File: config.mk
export PLATFORM = asap7
export DESIGN_NAME = baud_cfg_sequencer
export DESIGN_NICKNAME = d
export VERILOG_FILES = /design/src/rtl/baud_cfg_sequencer.sv
export SDC_FILE = /design/constraint.sdc
export NUM_CORES = 1
export LEC_CHECK = 0
export BUFFER_PORTS_ARGS = -buffer_cell BUFx2_ASAP7_75t_R
export CAP_MARGIN = 20
export CORE_MARGIN = 2.5
export CORE_UTILIZATION = 55
export CORNER = BC
export DETAILED_ROUTE_END_ITERATION = 8
export GPL_TIMING_DRIVEN = 0
export PLACE_DENSITY_LB_ADDON = 0.25
export SYNTH_ARGS = -nofsm -noshare
export SYNTH_HDL_FRONTEND = slang
export SYNTH_SLANG_ARGS = --single-unit
File: constraint.sdc
# times in ps, capacitances in fF
create_clock -name clk -period 240 [get_ports clk]
set_input_delay 48 -clock clk [delete_from_list [all_inputs] [get_ports clk]]
set_output_delay 48 -clock clk [all_outputs]
set_load 3 [all_outputs]
File: src/rtl/baud_cfg_sequencer.sv
// Baud-divisor programming controller: arbitrates CPU vs. preset requests, writes the
// divisor byte-wise into the baud generator and waits for the first tick at the new rate.
module baud_cfg_sequencer #(
    parameter int DIV0    = 651,
    parameter int DIV1    = 326,
    parameter int DIV2    = 163,
    parameter int DIV3    = 81,
    parameter int TIMEOUT = 131072
) (
    input  logic        clk,
    input  logic        rst_n,
    input  logic        cpu_req,
    input  logic [15:0] cpu_div,
    input  logic        preset_req,
    input  logic [1:0]  preset_sel,
    input  logic        baud_tick,
    output logic        cpu_ack,
    output logic        preset_ack,
    output logic        busy,
    output logic        done,
    output logic        err,
    output logic        cfg_hold,
    output logic [15:0] cur_div,
    output logic        baud_write_en,
    output logic        baud_write_location,
    output logic [7:0]  baud_generator_write_line
);

    typedef enum logic [2:0] {IDLE, WR_LO, WR_HI, SETTLE, FIN} state_t;

    localparam logic [17:0] SETTLE_LAST = 18'(TIMEOUT - 1);

    state_t      state;
    logic [15:0] div_q;
    logic [17:0] settle_cnt;
    logic        last_cpu;     // 1 = CPU won the previous grant

    logic        grant_any;
    logic        grant_cpu;
    logic [15:0] preset_div;
    logic [15:0] req_div;

    // Round-robin: a lone request wins; on a tie the side not served last time wins.
    assign grant_any = cpu_req | preset_req;
    assign grant_cpu = cpu_req & (~preset_req | ~last_cpu);
    assign req_div   = grant_cpu ? cpu_div : preset_div;

    always_comb begin
        // NOTE: default assignment first so no path through the case leaves preset_div unassigned (no latch).
        preset_div = 16'(DIV1);
        case (preset_sel)
            2'd0:    preset_div = 16'(DIV0);
            2'd1:    preset_div = 16'(DIV1);
            2'd2:    preset_div = 16'(DIV2);
            default: preset_div = 16'(DIV3);
        endcase
    end

    // NOTE: all state and outputs are updated with non-blocking assignments so every register samples pre-edge values.
    always_ff @(posedge clk or negedge rst_n) begin
        if (!rst_n) begin
            state                     <= IDLE;
            div_q                     <= '0;
            settle_cnt                <= '0;
            last_cpu                  <= 1'b0;
            cpu_ack                   <= 1'b0;
            preset_ack                <= 1'b0;
            busy                      <= 1'b0;
            done                      <= 1'b0;
            err                       <= 1'b0;
            cfg_hold                  <= 1'b0;
            cur_div                   <= 16'(DIV1);
            baud_write_en             <= 1'b0;
            baud_write_location       <= 1'b0;
            baud_generator_write_line <= 8'h00;
        end else begin
            cpu_ack                   <= 1'b0;
            preset_ack                <= 1'b0;
            done                      <= 1'b0;
            err                       <= 1'b0;
            baud_write_en             <= 1'b0;
            baud_write_location       <= 1'b0;
            baud_generator_write_line <= 8'h00;

            case (state)
                IDLE: begin
                    if (grant_any) begin
                        last_cpu   <= grant_cpu;
                        cpu_ack    <= grant_cpu;
                        preset_ack <= ~grant_cpu;
                        div_q      <= req_div;
                        busy       <= 1'b1;
                        cfg_hold   <= 1'b1;
                        if (req_div == 16'd0) begin
                            // A zero divisor would stall the generator; reject without writing.
                            state <= FIN;
                            done  <= 1'b1;
                            err   <= 1'b1;
                        end else begin
                            state                     <= WR_LO;
                            baud_write_en             <= 1'b1;
                            baud_generator_write_line <= req_div[7:0];
                        end
                    end
                end

                WR_LO: begin
                    state                     <= WR_HI;
                    baud_write_en             <= 1'b1;
                    baud_write_location       <= 1'b1;
                    baud_generator_write_line <= div_q[15:8];
                end

                WR_HI: begin
                    state      <= SETTLE;
                    settle_cnt <= '0;
                end

                SETTLE: begin
                    if (baud_tick) begin
                        state <= FIN;
                        done  <= 1'b1;
                    end else if (settle_cnt == SETTLE_LAST) begin
                        state <= FIN;
                        done  <= 1'b1;
                        err   <= 1'b1;
                    end else begin
                        settle_cnt <= settle_cnt + 18'd1;
                    end
                end

                FIN: begin
                    state    <= IDLE;
                    busy     <= 1'b0;
                    cfg_hold <= 1'b0;
                    if (!err) cur_div <= div_q;
                end

                default: state <= IDLE;
            endcase
        end
    end

endmodule

==> results of run 1 <==
-- power by group --
part / switching (mW) / internal (mW)
combinational: 0.527 / 0.427
sequential: 0.0787 / 0.589
clock: 0.173 / 0.122
-- area by class of cell --
type	count	area [um2]	share of cell area (%)
sequential	69	26.16	41.71
multi-input combinational	198	20.79	33.16
timing repair buffer	60	4.520	7.208
tie	69	3.018	4.813
inverter	62	2.712	4.325
tap	70	2.041	3.255
buffer	22	1.881	2.999
clock buffer	11	1.123	1.790
clock inverter	5	0.4666	0.7440
-- cell families after synthesis --
| kind of cell | Yosys count | share of synthesized area, % |
|---|---|---|
| xor gates and xnor gates | 2 | 0.6222 |
| DFF | 69 | 50.74 |
| other | 1 | 0.08484 |
| and+or+nand+nor | 88 | 15.47 |
| AOI/OAI and AO/OA | 108 | 24.24 |
| buffers and inverters | 84 | 8.852 |
-- through the flow --
step | utilization (%) | hold slack, ps | cells | total power [mW] | TNS, ps
final | 69.04 | 19.90 | 566 | 1.917 | 0
after global routing | 69.04 | 14.46 | 566 | 1.988 | 0
after CTS | 68.84 | 18.40 | 565 | 1.921 | 0
after detailed placement | 66.61 | 40.31 | 544 | 1.624 | -16.53
after global placement | 66.61 | 39.45 | 544 | 1.610 | -17.58
after floorplan | - | 22.21 | 420 | 1.416 | 0
-- routing by layer --
| metal | GRT usage [%] | up-vias | share of wire (%) |
|---|---|---|---|
| M7 | 0 | - | 0 |
| M6 | 0 | 0 | 0 |
| M5 | 2.125 | 0 | 4.6 |
| M4 | 2.954 | 40 | 13 |
| M3 | 11.60 | 264 | 47 |
| M2 | 14.55 | 2028 | 36 |
| M1 | - | 1394 | - |
-- sequential cells by signal, indices dropped and copies added, names as in the netlist, 3 cells and up --
register,cells
settle_cnt,18
div_q,16
cur_div,16
state,3
baud_generator_write_line,8
-- layout by cell type, fill, tap and decap left out, types with 2 or more instances in the layout --
cell type    instances
BUFx2               80
DFFASRHQNx1         69
TIEHIx1             69
INVx1               62
NAND2x1             33
OA21x2              29
OR3x1               20
AO21x1              18
OA211x2             16
OAI22x1             16
OAI21x1             14
AND3x1              13
AO22x1               7
BUFx3                6
OR4x1                5
OR2x2                5
AND2x2               4
AOI21x1              4
BUFx6f               4
OR5x1                4
INVx4                3
NOR2x1               2
XNOR2x2              2
INVx5                2
BUFx12               2
-- worst max-delay path by stage --
stage | start | to | depth (start not counted)
6_report | settle_cnt[0]$_DFFE_PN0P_ | settle_cnt[15]$_DFFE_PN0P_ | 8
5_1_grt | settle_cnt[0]$_DFFE_PN0P_ | settle_cnt[5]$_DFFE_PN0P_ | 9
4_1_cts | settle_cnt[0]$_DFFE_PN0P_ | settle_cnt[15]$_DFFE_PN0P_ | 8
3_5_place_dp | settle_cnt[5]$_DFFE_PN0P_ | settle_cnt[5]$_DFFE_PN0P_ | 6
3_3_place_gp | settle_cnt[5]$_DFFE_PN0P_ | settle_cnt[5]$_DFFE_PN0P_ | 6
2_1_floorplan | settle_cnt[5]$_DFFE_PN0P_ | settle_cnt[15]$_DFFE_PN0P_ | 6
-- what timing repair did --
item                                    in CTS  in global routing
setup buffers                                5                  1
pin swaps                                    1                  1
gates resized for setup                      0                  1
endpoints found under the hold margin        0                  0
endpoints found under the setup margin      12                  8
hold buffers                                 0                  0
-- worst max-delay path, stage by stage (launching register included) --
cell and delay [ps]:
DFFASRHQNx1 47, BUFx6f 18, OR3x1 21, BUFx6f 16
OR3x1 29, OA31x2 23, BUFx4f 19, OA221x2 29
OAI22x1 9
==> results.md, run 1 <==
- Chip width: 14.68 um
- Synth Warn #: 1
- Cells after synthesis: 352
- DRT iter0 DRCs: 109
- HP Start: cpu_div[10]
- CTS buffer count: 9
- Die Ht: 14.68 um
- Root cell of the clock tree: BUFx2
- Diodes inserted: 0
- Drt first pass iters: 4
- Cell taking the most area after synthesis: DFFASRHQNx1
- Hold depth: 3
- CP startpoint kind: flip-flop
- Fmax: 4410 MHz
- Top FF cell, synth: DFFASRHQNx1
- Period utilisation layout: 94.49%
- RSZ-0062 raised after global routing: false
- Cell area after placement: 60.51 um2
- Total track usage: 6.354%
- Clock transition at path regs: 28 ps
- Clock Skews: 4.887 ps
- Setup slack after layout: 13.22 ps
- Setup WS pre-CTS: -3.102 ps
- Post-DP HPWL: 818.3 um
- Clk buf depth: 2
- Finished Cell Area: 62.71 um2
- Area Growth Syn to Fin: 21.63%
- P_leak: 28.58 nW
- Vias per cell: 6.583
- Nets: 514
- DRT Wirelength: 1.107 mm
- Detail Route Antenna Nets: 0
- Pin count of the biggest net entering global routing: 70
- WP data arrival: 260 ps
- WS Path Type: reg -> reg
- Worst vdd ir: 9133 uV
- Layout cell share with drive strength beyond 1: 31.65%
- Synth top area share: 50.74%
- Synthesized area per cell: 0.1465 um2
- Top-count cell post-synth: DFFASRHQNx1
- Gr ovfl total: 0
- Routed wl M4: 146 um
- Slew @ Worst Pin: 242.7 ps
- CP Data Required Time: 273 ps
- Worst Reg-to-Reg Cells: 8
- Area of the mapped netlist: 51.56 um2
- DRC Markers: 0
- Routed length per instance: 1.956 um
- Max Slew Vio Count: 0
- Core Region: 90.83 um2
- Final min period: 226.8 ps
- Reg2reg setup slack: 13 ps
- Fillers: 482
- MaxCap Viol Count: 0
- Synth top area cells: DFFASRHQNx1, OA21x2, NAND2x1
- Via count: 3726
- Hold EP: div_q[10]$_DFFE_PN0P_
- RePlAce Congestion: 0.5526
- Routed M3 length: 515 um
- Final setup violation count: 0
- Post-synth cell types: 28
- CTS sink count: 69
- Status: complete, no violations
- Async S/R FF share, synth: 100.0%
- CTS tree: built
- M2 wire length: 395 um
- Die area: 215.5 um2
- Sequential fraction of the synthesis area: 50.74%
- # rows: 35
- Number of synthesized register bits: 69
- Initial Util: 56.76%
- Vias in the first global route: 3409
- Clock insertion delay at the later pin of the skew report: 48 ps
- First-pass GRT wire length: 1.757 mm
- H-tree level count: 3
- Slew headroom: 24.17%
- Total power per unit cell area: 30570 mW/mm2
- Critical register-to-register path startpoint: settle_cnt[0]$_DFFE_PN0P_
- Max FO, Critical Path: 10
- Most frequent cells after synthesis: DFFASRHQNx1, INVx1, NAND2x1
- I/O pin cnt: 55
- Kind of end point of the critical path: flip-flop
- Hold crit path type: in -> reg
- RR Endpoint: settle_cnt[15]$_DFFE_PN0P_
- Hold violation total from the final report: 0
- I/O Buffers: 54
(Power assumes the default switching activity.)
==> inputs of run 2 (changes only) <==
--- a/config.mk
+++ b/config.mk
@@ -8,11 +8,12 @@
 export BUFFER_PORTS_ARGS = -buffer_cell BUFx2_ASAP7_75t_R
 export CAP_MARGIN = 20
 export CORE_MARGIN = 2.5
-export CORE_UTILIZATION = 55
+export CORE_UTILIZATION = 30
 export CORNER = BC
 export DETAILED_ROUTE_END_ITERATION = 8
 export GPL_TIMING_DRIVEN = 0
-export PLACE_DENSITY_LB_ADDON = 0.25
+export PLACE_DENSITY_LB_ADDON = 0.2
+export REMOVE_ABC_BUFFERS = 1
 export SYNTH_ARGS = -nofsm -noshare
 export SYNTH_HDL_FRONTEND = slang
 export SYNTH_SLANG_ARGS = --single-unit
==> run 2 against run 1 <==
Critical path depth shrank 2. Clock skew shrank 1.2 ps. First-iteration DRC count shrank 36%. Sequential power grew 1%. Fmax grew 0.19%. Total power grew 1.7%. Largest cell class unchanged. Non-clock buffer count shrank 14. Final area grew 1.0%. Largest power group unchanged. Clock-buffer cell count is the same.
==> results.md, run 2 (same netlist as run 1, synthesis figures left out) <==
- Post-DP HPWL: 781.6 um
- Clk buf depth: 2
- # rows: 47
- DRC Markers: 0
- CTS sink count: 69
- Max FO, Critical Path: 10
- CP max-delay cell: DFFASRHQNx1
- Drt first pass iters: 2
- Fmax: 4418 MHz
- Initial Util: 31.09%
- Reg2reg setup slack: 14 ps
- Worst vdd ir: 6067 uV
- Critical register-to-register path startpoint: settle_cnt[9]$_DFFE_PN0P_
- Worst Reg-to-Reg Cells: 6
- Crit path cell chain: OR5x1 -> OR3x1 -> OA31x2 -> OAI21x1 -> BUFx3 -> OAI22x1
- WP buf/inv: 1
- Vias per cell: 6.362
- Cell area after placement: 59.36 um2
- Diodes inserted: 0
- Final setup violation count: 0
- Delay-heaviest family, CP: simple AND/OR/NAND/NOR gates
- DRT iter0 DRCs: 70
- CTS buffer count: 9
- RR Endpoint: settle_cnt[11]$_DFFE_PN0P_
- H-tree level count: 3
- I/O Buffers: 54
- CP Data Required Time: 283 ps
- Clock transition at path regs: 19 ps
- Top Registers: settle_cnt: 18 flops, cur_div: 16 flops, div_q: 16 flops
- Max Slew Vio Count: 0
- CTS tree: built
- Slew headroom: 55.37%
- Most frequent cells in the layout: DFFASRHQNx1, TIEHIx1, INVx1
- Finished Cell Area: 63.34 um2
- Power share of the clock group: 17.4%
- Die area: 327.9 um2
- Internal power: 1.178 mW
- Clock Skews: 3.670 ps
- Combinational share of power: 47.8%
- Total track usage: 4.323%
- MaxCap Viol Count: 0
- DRT Wirelength: 1.183 mm
- Area Growth Syn to Fin: 22.85%
- Share of power burned in registers: 34.7%
- Detail Route Antenna Nets: 0
- Status: complete, no violations
- Nets: 501
- Hold slack final: 19.20 ps
- Total power per unit cell area: 30770 mW/mm2
- Layout cell share with drive strength beyond 1: 30.64%
- Routed length per instance: 2.050 um
- Sw power: 770.3 uW
- Total power: 1.949 mW
- WS Path Type: reg -> reg
- Gr ovfl total: 0
- Period utilisation layout: 94.31%
- M2 wire length: 524 um
- Final min period: 226.3 ps
- Switch share: 39.53%
- RePlAce Congestion: 0.5467
- Hold crit path type: in -> async
- CP startpoint kind: flip-flop
- First-pass GRT wire length: 1.794 mm
- Die Ht: 18.11 um
- Max reg flops: 18
- Core Region: 165.8 um2
- Kind of end point of the critical path: flip-flop
- Pin count of the biggest net entering global routing: 70
- Routed M3 length: 535 um
- Slew @ Worst Pin: 142.8 ps
- I/O pin cnt: 55
- Routed wl M4: 85 um
- Vias in the first global route: 3279
- Largest Register: settle_cnt
- Clock insertion delay at the later pin of the skew report: 48 ps
- Critical Path Max Stage Delay: 62 ps
- P_leak: 28.27 nW
- WP data arrival: 269 ps
- Root cell of the clock tree: BUFx4
- RSZ-0062 raised after global routing: false
- Hold violation total from the final report: 0
- Chip width: 18.11 um
- Via count: 3671
[run 2: area by class of cell]
class | instances | area (um2)
Multi-Input combinational cell | 199 | 21.07
Clock buffer | 11 | 1.385
Timing Repair Buffer | 68 | 5.570
Tie cell | 69 | 3.018
Clock inverter | 5 | 0.6853
Tap cell | 94 | 2.741
Sequential cell | 69 | 26.16
Inverter | 62 | 2.712
Fill cell | 844 | 102.5
[run 2: worst max-delay path by stage]
stage / start / to / slack (ps) / cells after the start
after floorplan: state[0]$_DFFE_PN0P_ / settle_cnt[10]$_DFFE_PN0P_ / -46 / 4
after global placement: state[0]$_DFFE_PN0P_ / settle_cnt[11]$_DFFE_PN0P_ / -93 / 4
after detailed placement: state[0]$_DFFE_PN0P_ / settle_cnt[11]$_DFFE_PN0P_ / -94 / 4
after CTS: state[0]$_DFFE_PN0P_ / baud_generator_write_line[1]$_DFF_PN0_ / 0.1 / 4
after global routing: settle_cnt[9]$_DFFE_PN0P_ / settle_cnt[5]$_DFFE_PN0P_ / 9 / 6
final: settle_cnt[9]$_DFFE_PN0P_ / settle_cnt[11]$_DFFE_PN0P_ / 14 / 6
[run 2: per-stage QoR]
step | utilization (%) | cells | setup TNS (ps) | setup slack [ps]
after floorplan | - | 398 | -716.5 | -46.09
after global placement | 35.79 | 546 | -2183 | -92.59
after detailed placement | 35.79 | 546 | -2229 | -93.81
after CTS | 37.75 | 572 | 0 | 0.1106
after global routing | 38.19 | 577 | 0 | 8.850
final | 38.19 | 577 | 0 | 13.66
[run 2: worst reg2reg max path: cells and delay by family (launching register included)]
family	cells	stage delay (ps)
buffers and inverters	1	22
flip-flops	1	62
AND/OR/NAND/NOR	2	73
AO/OA/AOI/OAI	3	64
[run 2: timing repair]
item,4_1_cts,5_1_grt
setup buffers,9,4
setup endpoints to repair,49,2
cloned,1,0
gates resized for setup,4,0
hold buffers,0,0
pin swaps,2,0
[run 2: per-layer routing]
layer,GRT usage [%],part of all wire [%],up-vias
M7,0,0,-
M6,0,0,0
M5,1.323,3.2,0
M4,1.456,7.2,36
M3,7.761,45,174
M2,10.62,44,2090
M1,-,-,1371
[run 2: power groups by stage]
stage	combinational [mW]	sequential, mW	clock [mW]
floorplan	0.667	0.704	0
global placement	0.856	0.722	0
detailed placement	0.860	0.723	0
CTS	0.903	0.695	0.347
global route	0.983	0.687	0.361
finish	0.932	0.677	0.340
==> inputs of run 3 (changes only) <==
--- a/config.mk
+++ b/config.mk
@@ -8,11 +8,12 @@
 export BUFFER_PORTS_ARGS = -buffer_cell BUFx2_ASAP7_75t_R
 export CAP_MARGIN = 20
 export CORE_MARGIN = 2.5
-export CORE_UTILIZATION = 30
+export CORE_UTILIZATION = 45
 export CORNER = BC
 export DETAILED_ROUTE_END_ITERATION = 8
 export GPL_TIMING_DRIVEN = 0
 export PLACE_DENSITY_LB_ADDON = 0.2
+export RECOVER_POWER = 50
 export REMOVE_ABC_BUFFERS = 1
 export SYNTH_ARGS = -nofsm -noshare
 export SYNTH_HDL_FRONTEND = slang
==> run 3 against run 2 <==
Die area fell by 25%. Global-route usage rose by 0.97 points. Fmax fell by 2.1%. Register-to-register slack got worse by 5 ps. Sequential cell count did not move.
==> results.md, run 3 (same netlist as run 1, synthesis figures left out) <==
- Core Util, Final: 56.65%
- Vias in the first global route: 3395
- Status: complete, no violations
- WS Path Type: reg -> reg
- Hold violation total from the final report: 0
- Critical register-to-register path startpoint: settle_cnt[9]$_DFFE_PN0P_
- DRT Wirelength: 1.096 mm
- Max reg flops: 18
- Routed wl M4: 121 um
- CTS tree: built
- P_leak: 27.40 nW
- Chip width: 15.70 um
- Combinational share of power: 46.6%
- RSZ-0062 raised after global routing: false
- Clock transition at path regs: 18 ps
- Setup WS pre-CTS: -86.38 ps
- CTS buffer count: 9
- WP data arrival: 273 ps
- Worst vdd ir: 14610 uV
- DRC Markers: 0
- M2 wire length: 407 um
- Clock Skews: 3.784 ps
- RR Endpoint: settle_cnt[5]$_DFFE_PN0P_
- Power share of the clock group: 16.7%
- Core Region: 109.1 um2
- DRT iter0 DRCs: 126
- Area Growth Syn to Fin: 19.94%
- Nets: 497
- MaxCap Viol Count: 0
- Clock insertion delay at the later pin of the skew report: 47 ps
- Slew headroom: 58.35%
- Slew @ Worst Pin: 133.3 ps
- H-tree level count: 3
- Clk buf depth: 2
- Max FO, Critical Path: 11
- Pin count of the biggest net entering global routing: 70
- Via count: 3734
- Die area: 246.6 um2
- CP max-delay cell: DFFASRHQNx1
- Total power per unit cell area: 30640 mW/mm2
- Final setup violation count: 0
- Largest Register: settle_cnt
- CP startpoint kind: flip-flop
- Critical Path Max Stage Delay: 63 ps
- Drt first pass iters: 2
- # rows: 38
- I/O Buffers: 54
- Sw power: 751.4 uW
- First-pass GRT wire length: 1.697 mm
- Reg2reg setup slack: 9 ps
- Gr ovfl total: 0
- Fin cells: 555
- Detail Route Antenna Nets: 0
- Internal power: 1.143 mW
- Routed length per instance: 1.975 um
- RePlAce Congestion: 0.5245
- Period utilisation layout: 96.32%
- Post-DP HPWL: 740.1 um
- Vias per cell: 6.728
- Top Registers: settle_cnt: 18 flops, cur_div: 16 flops, div_q: 16 flops
- I/O pin cnt: 55
- Most frequent cells in the layout: DFFASRHQNx1, TIEHIx1, INVx1
- Layout cell share with drive strength beyond 1: 29.85%
- Final min period: 231.2 ps
- Fillers: 616
- Inst Count DP: 528
- Worst Reg-to-Reg Cells: 6
- Crit path cell chain: OR5x1 -> OR3x1 -> OA31x2 -> OAI21x1 -> BUFx6f -> OAI22x1
- Setup slack after layout: 8.838 ps
- Hold crit path type: in -> async
- Share of power burned in registers: 36.7%
- Max Slew Vio Count: 0
- CTS sink count: 69
- Switch share: 39.66%
- Diodes inserted: 0
- Routed M3 length: 475 um
- CP Data Required Time: 282 ps
- Final TNS setup: 0 ps
- Die Ht: 15.70 um
- Total track usage: 5.291%
- Initial Util: 47.23%
- Total power: 1.895 mW
- Root cell of the clock tree: BUFx4
- Fmax: 4326 MHz
- Kind of end point of the critical path: flip-flop
run 3: how the worst max path moves through the flow:
stage,from,to,slack [ps]
global route,settle_cnt[9]$_DFFE_PN0P_,settle_cnt[5]$_DFFE_PN0P_,4
CTS,state[0]$_DFFE_PN0P_,baud_generator_write_line[1]$_DFF_PN0_,10
global placement,state[0]$_DFFE_PN0P_,settle_cnt[14]$_DFFE_PN0P_,-88
floorplan,state[0]$_DFFE_PN0P_,settle_cnt[10]$_DFFE_PN0P_,-46
finish,settle_cnt[9]$_DFFE_PN0P_,settle_cnt[5]$_DFFE_PN0P_,9
detailed placement,state[0]$_DFFE_PN0P_,settle_cnt[13]$_DFFE_PN0P_,-86
run 3: what timing repair did:
action,in CTS,in global routing
setup buffers,8,0
pin swaps,2,0
gates cloned,1,1
endpoints found under the setup margin,49,2
gates resized for setup,4,0
hold buffers,0,0
run 3: stage by stage:
stage                     area [um2]  hold WS (ps)
after global placement         58.83         40.67
after detailed placement       58.83         41.55
after floorplan                52.68         22.21
final                          61.83         10.82
after CTS                      61.64         20.50
after global routing           61.83         12.41
run 3: critical path, delay by kind of cell (launching register included):
| kind | cells | cell delay [ps] |
|---|---|---|
| DFF | 1 | 63 |
| buffers and inverters | 1 | 21 |
| and+or+nand+nor | 2 | 74 |
| AOI/OAI and AO/OA | 3 | 61 |
run 3: power groups by stage:
stage,Sequential [mW],Combinational [mW],Clock (mW)
3_5_place_dp,0.722,0.851,0
2_1_floorplan,0.704,0.667,0
3_3_place_gp,0.720,0.847,0
4_1_cts,0.697,0.884,0.318
6_report,0.695,0.882,0.317
5_1_grt,0.705,0.930,0.334
run 3: layout make-up:
cell class / count / area [um2] / share of cell area, %
multi-input cells: 200 / 21.18 / 34.26
flip-flops and latches: 69 / 26.16 / 42.30
inverters: 62 / 2.712 / 4.386
tie cells: 69 / 3.018 / 4.881
well taps: 76 / 2.216 / 3.584
clock inverters: 4 / 0.3499 / 0.5659
clock buffers: 12 / 1.400 / 2.264
repair buffers: 63 / 4.797 / 7.758
run 3: metal layers:
layer | share of wire, % | global-route usage [%] | vias to the layer above
M7 | 0 | 0 | -
M6 | 0 | 0 | 0
M5 | 8.4 | 3.044 | 0
M4 | 11 | 2.578 | 57
M3 | 43 | 8.702 | 230
M2 | 37 | 11.97 | 2082
M1 | - | - | 1365
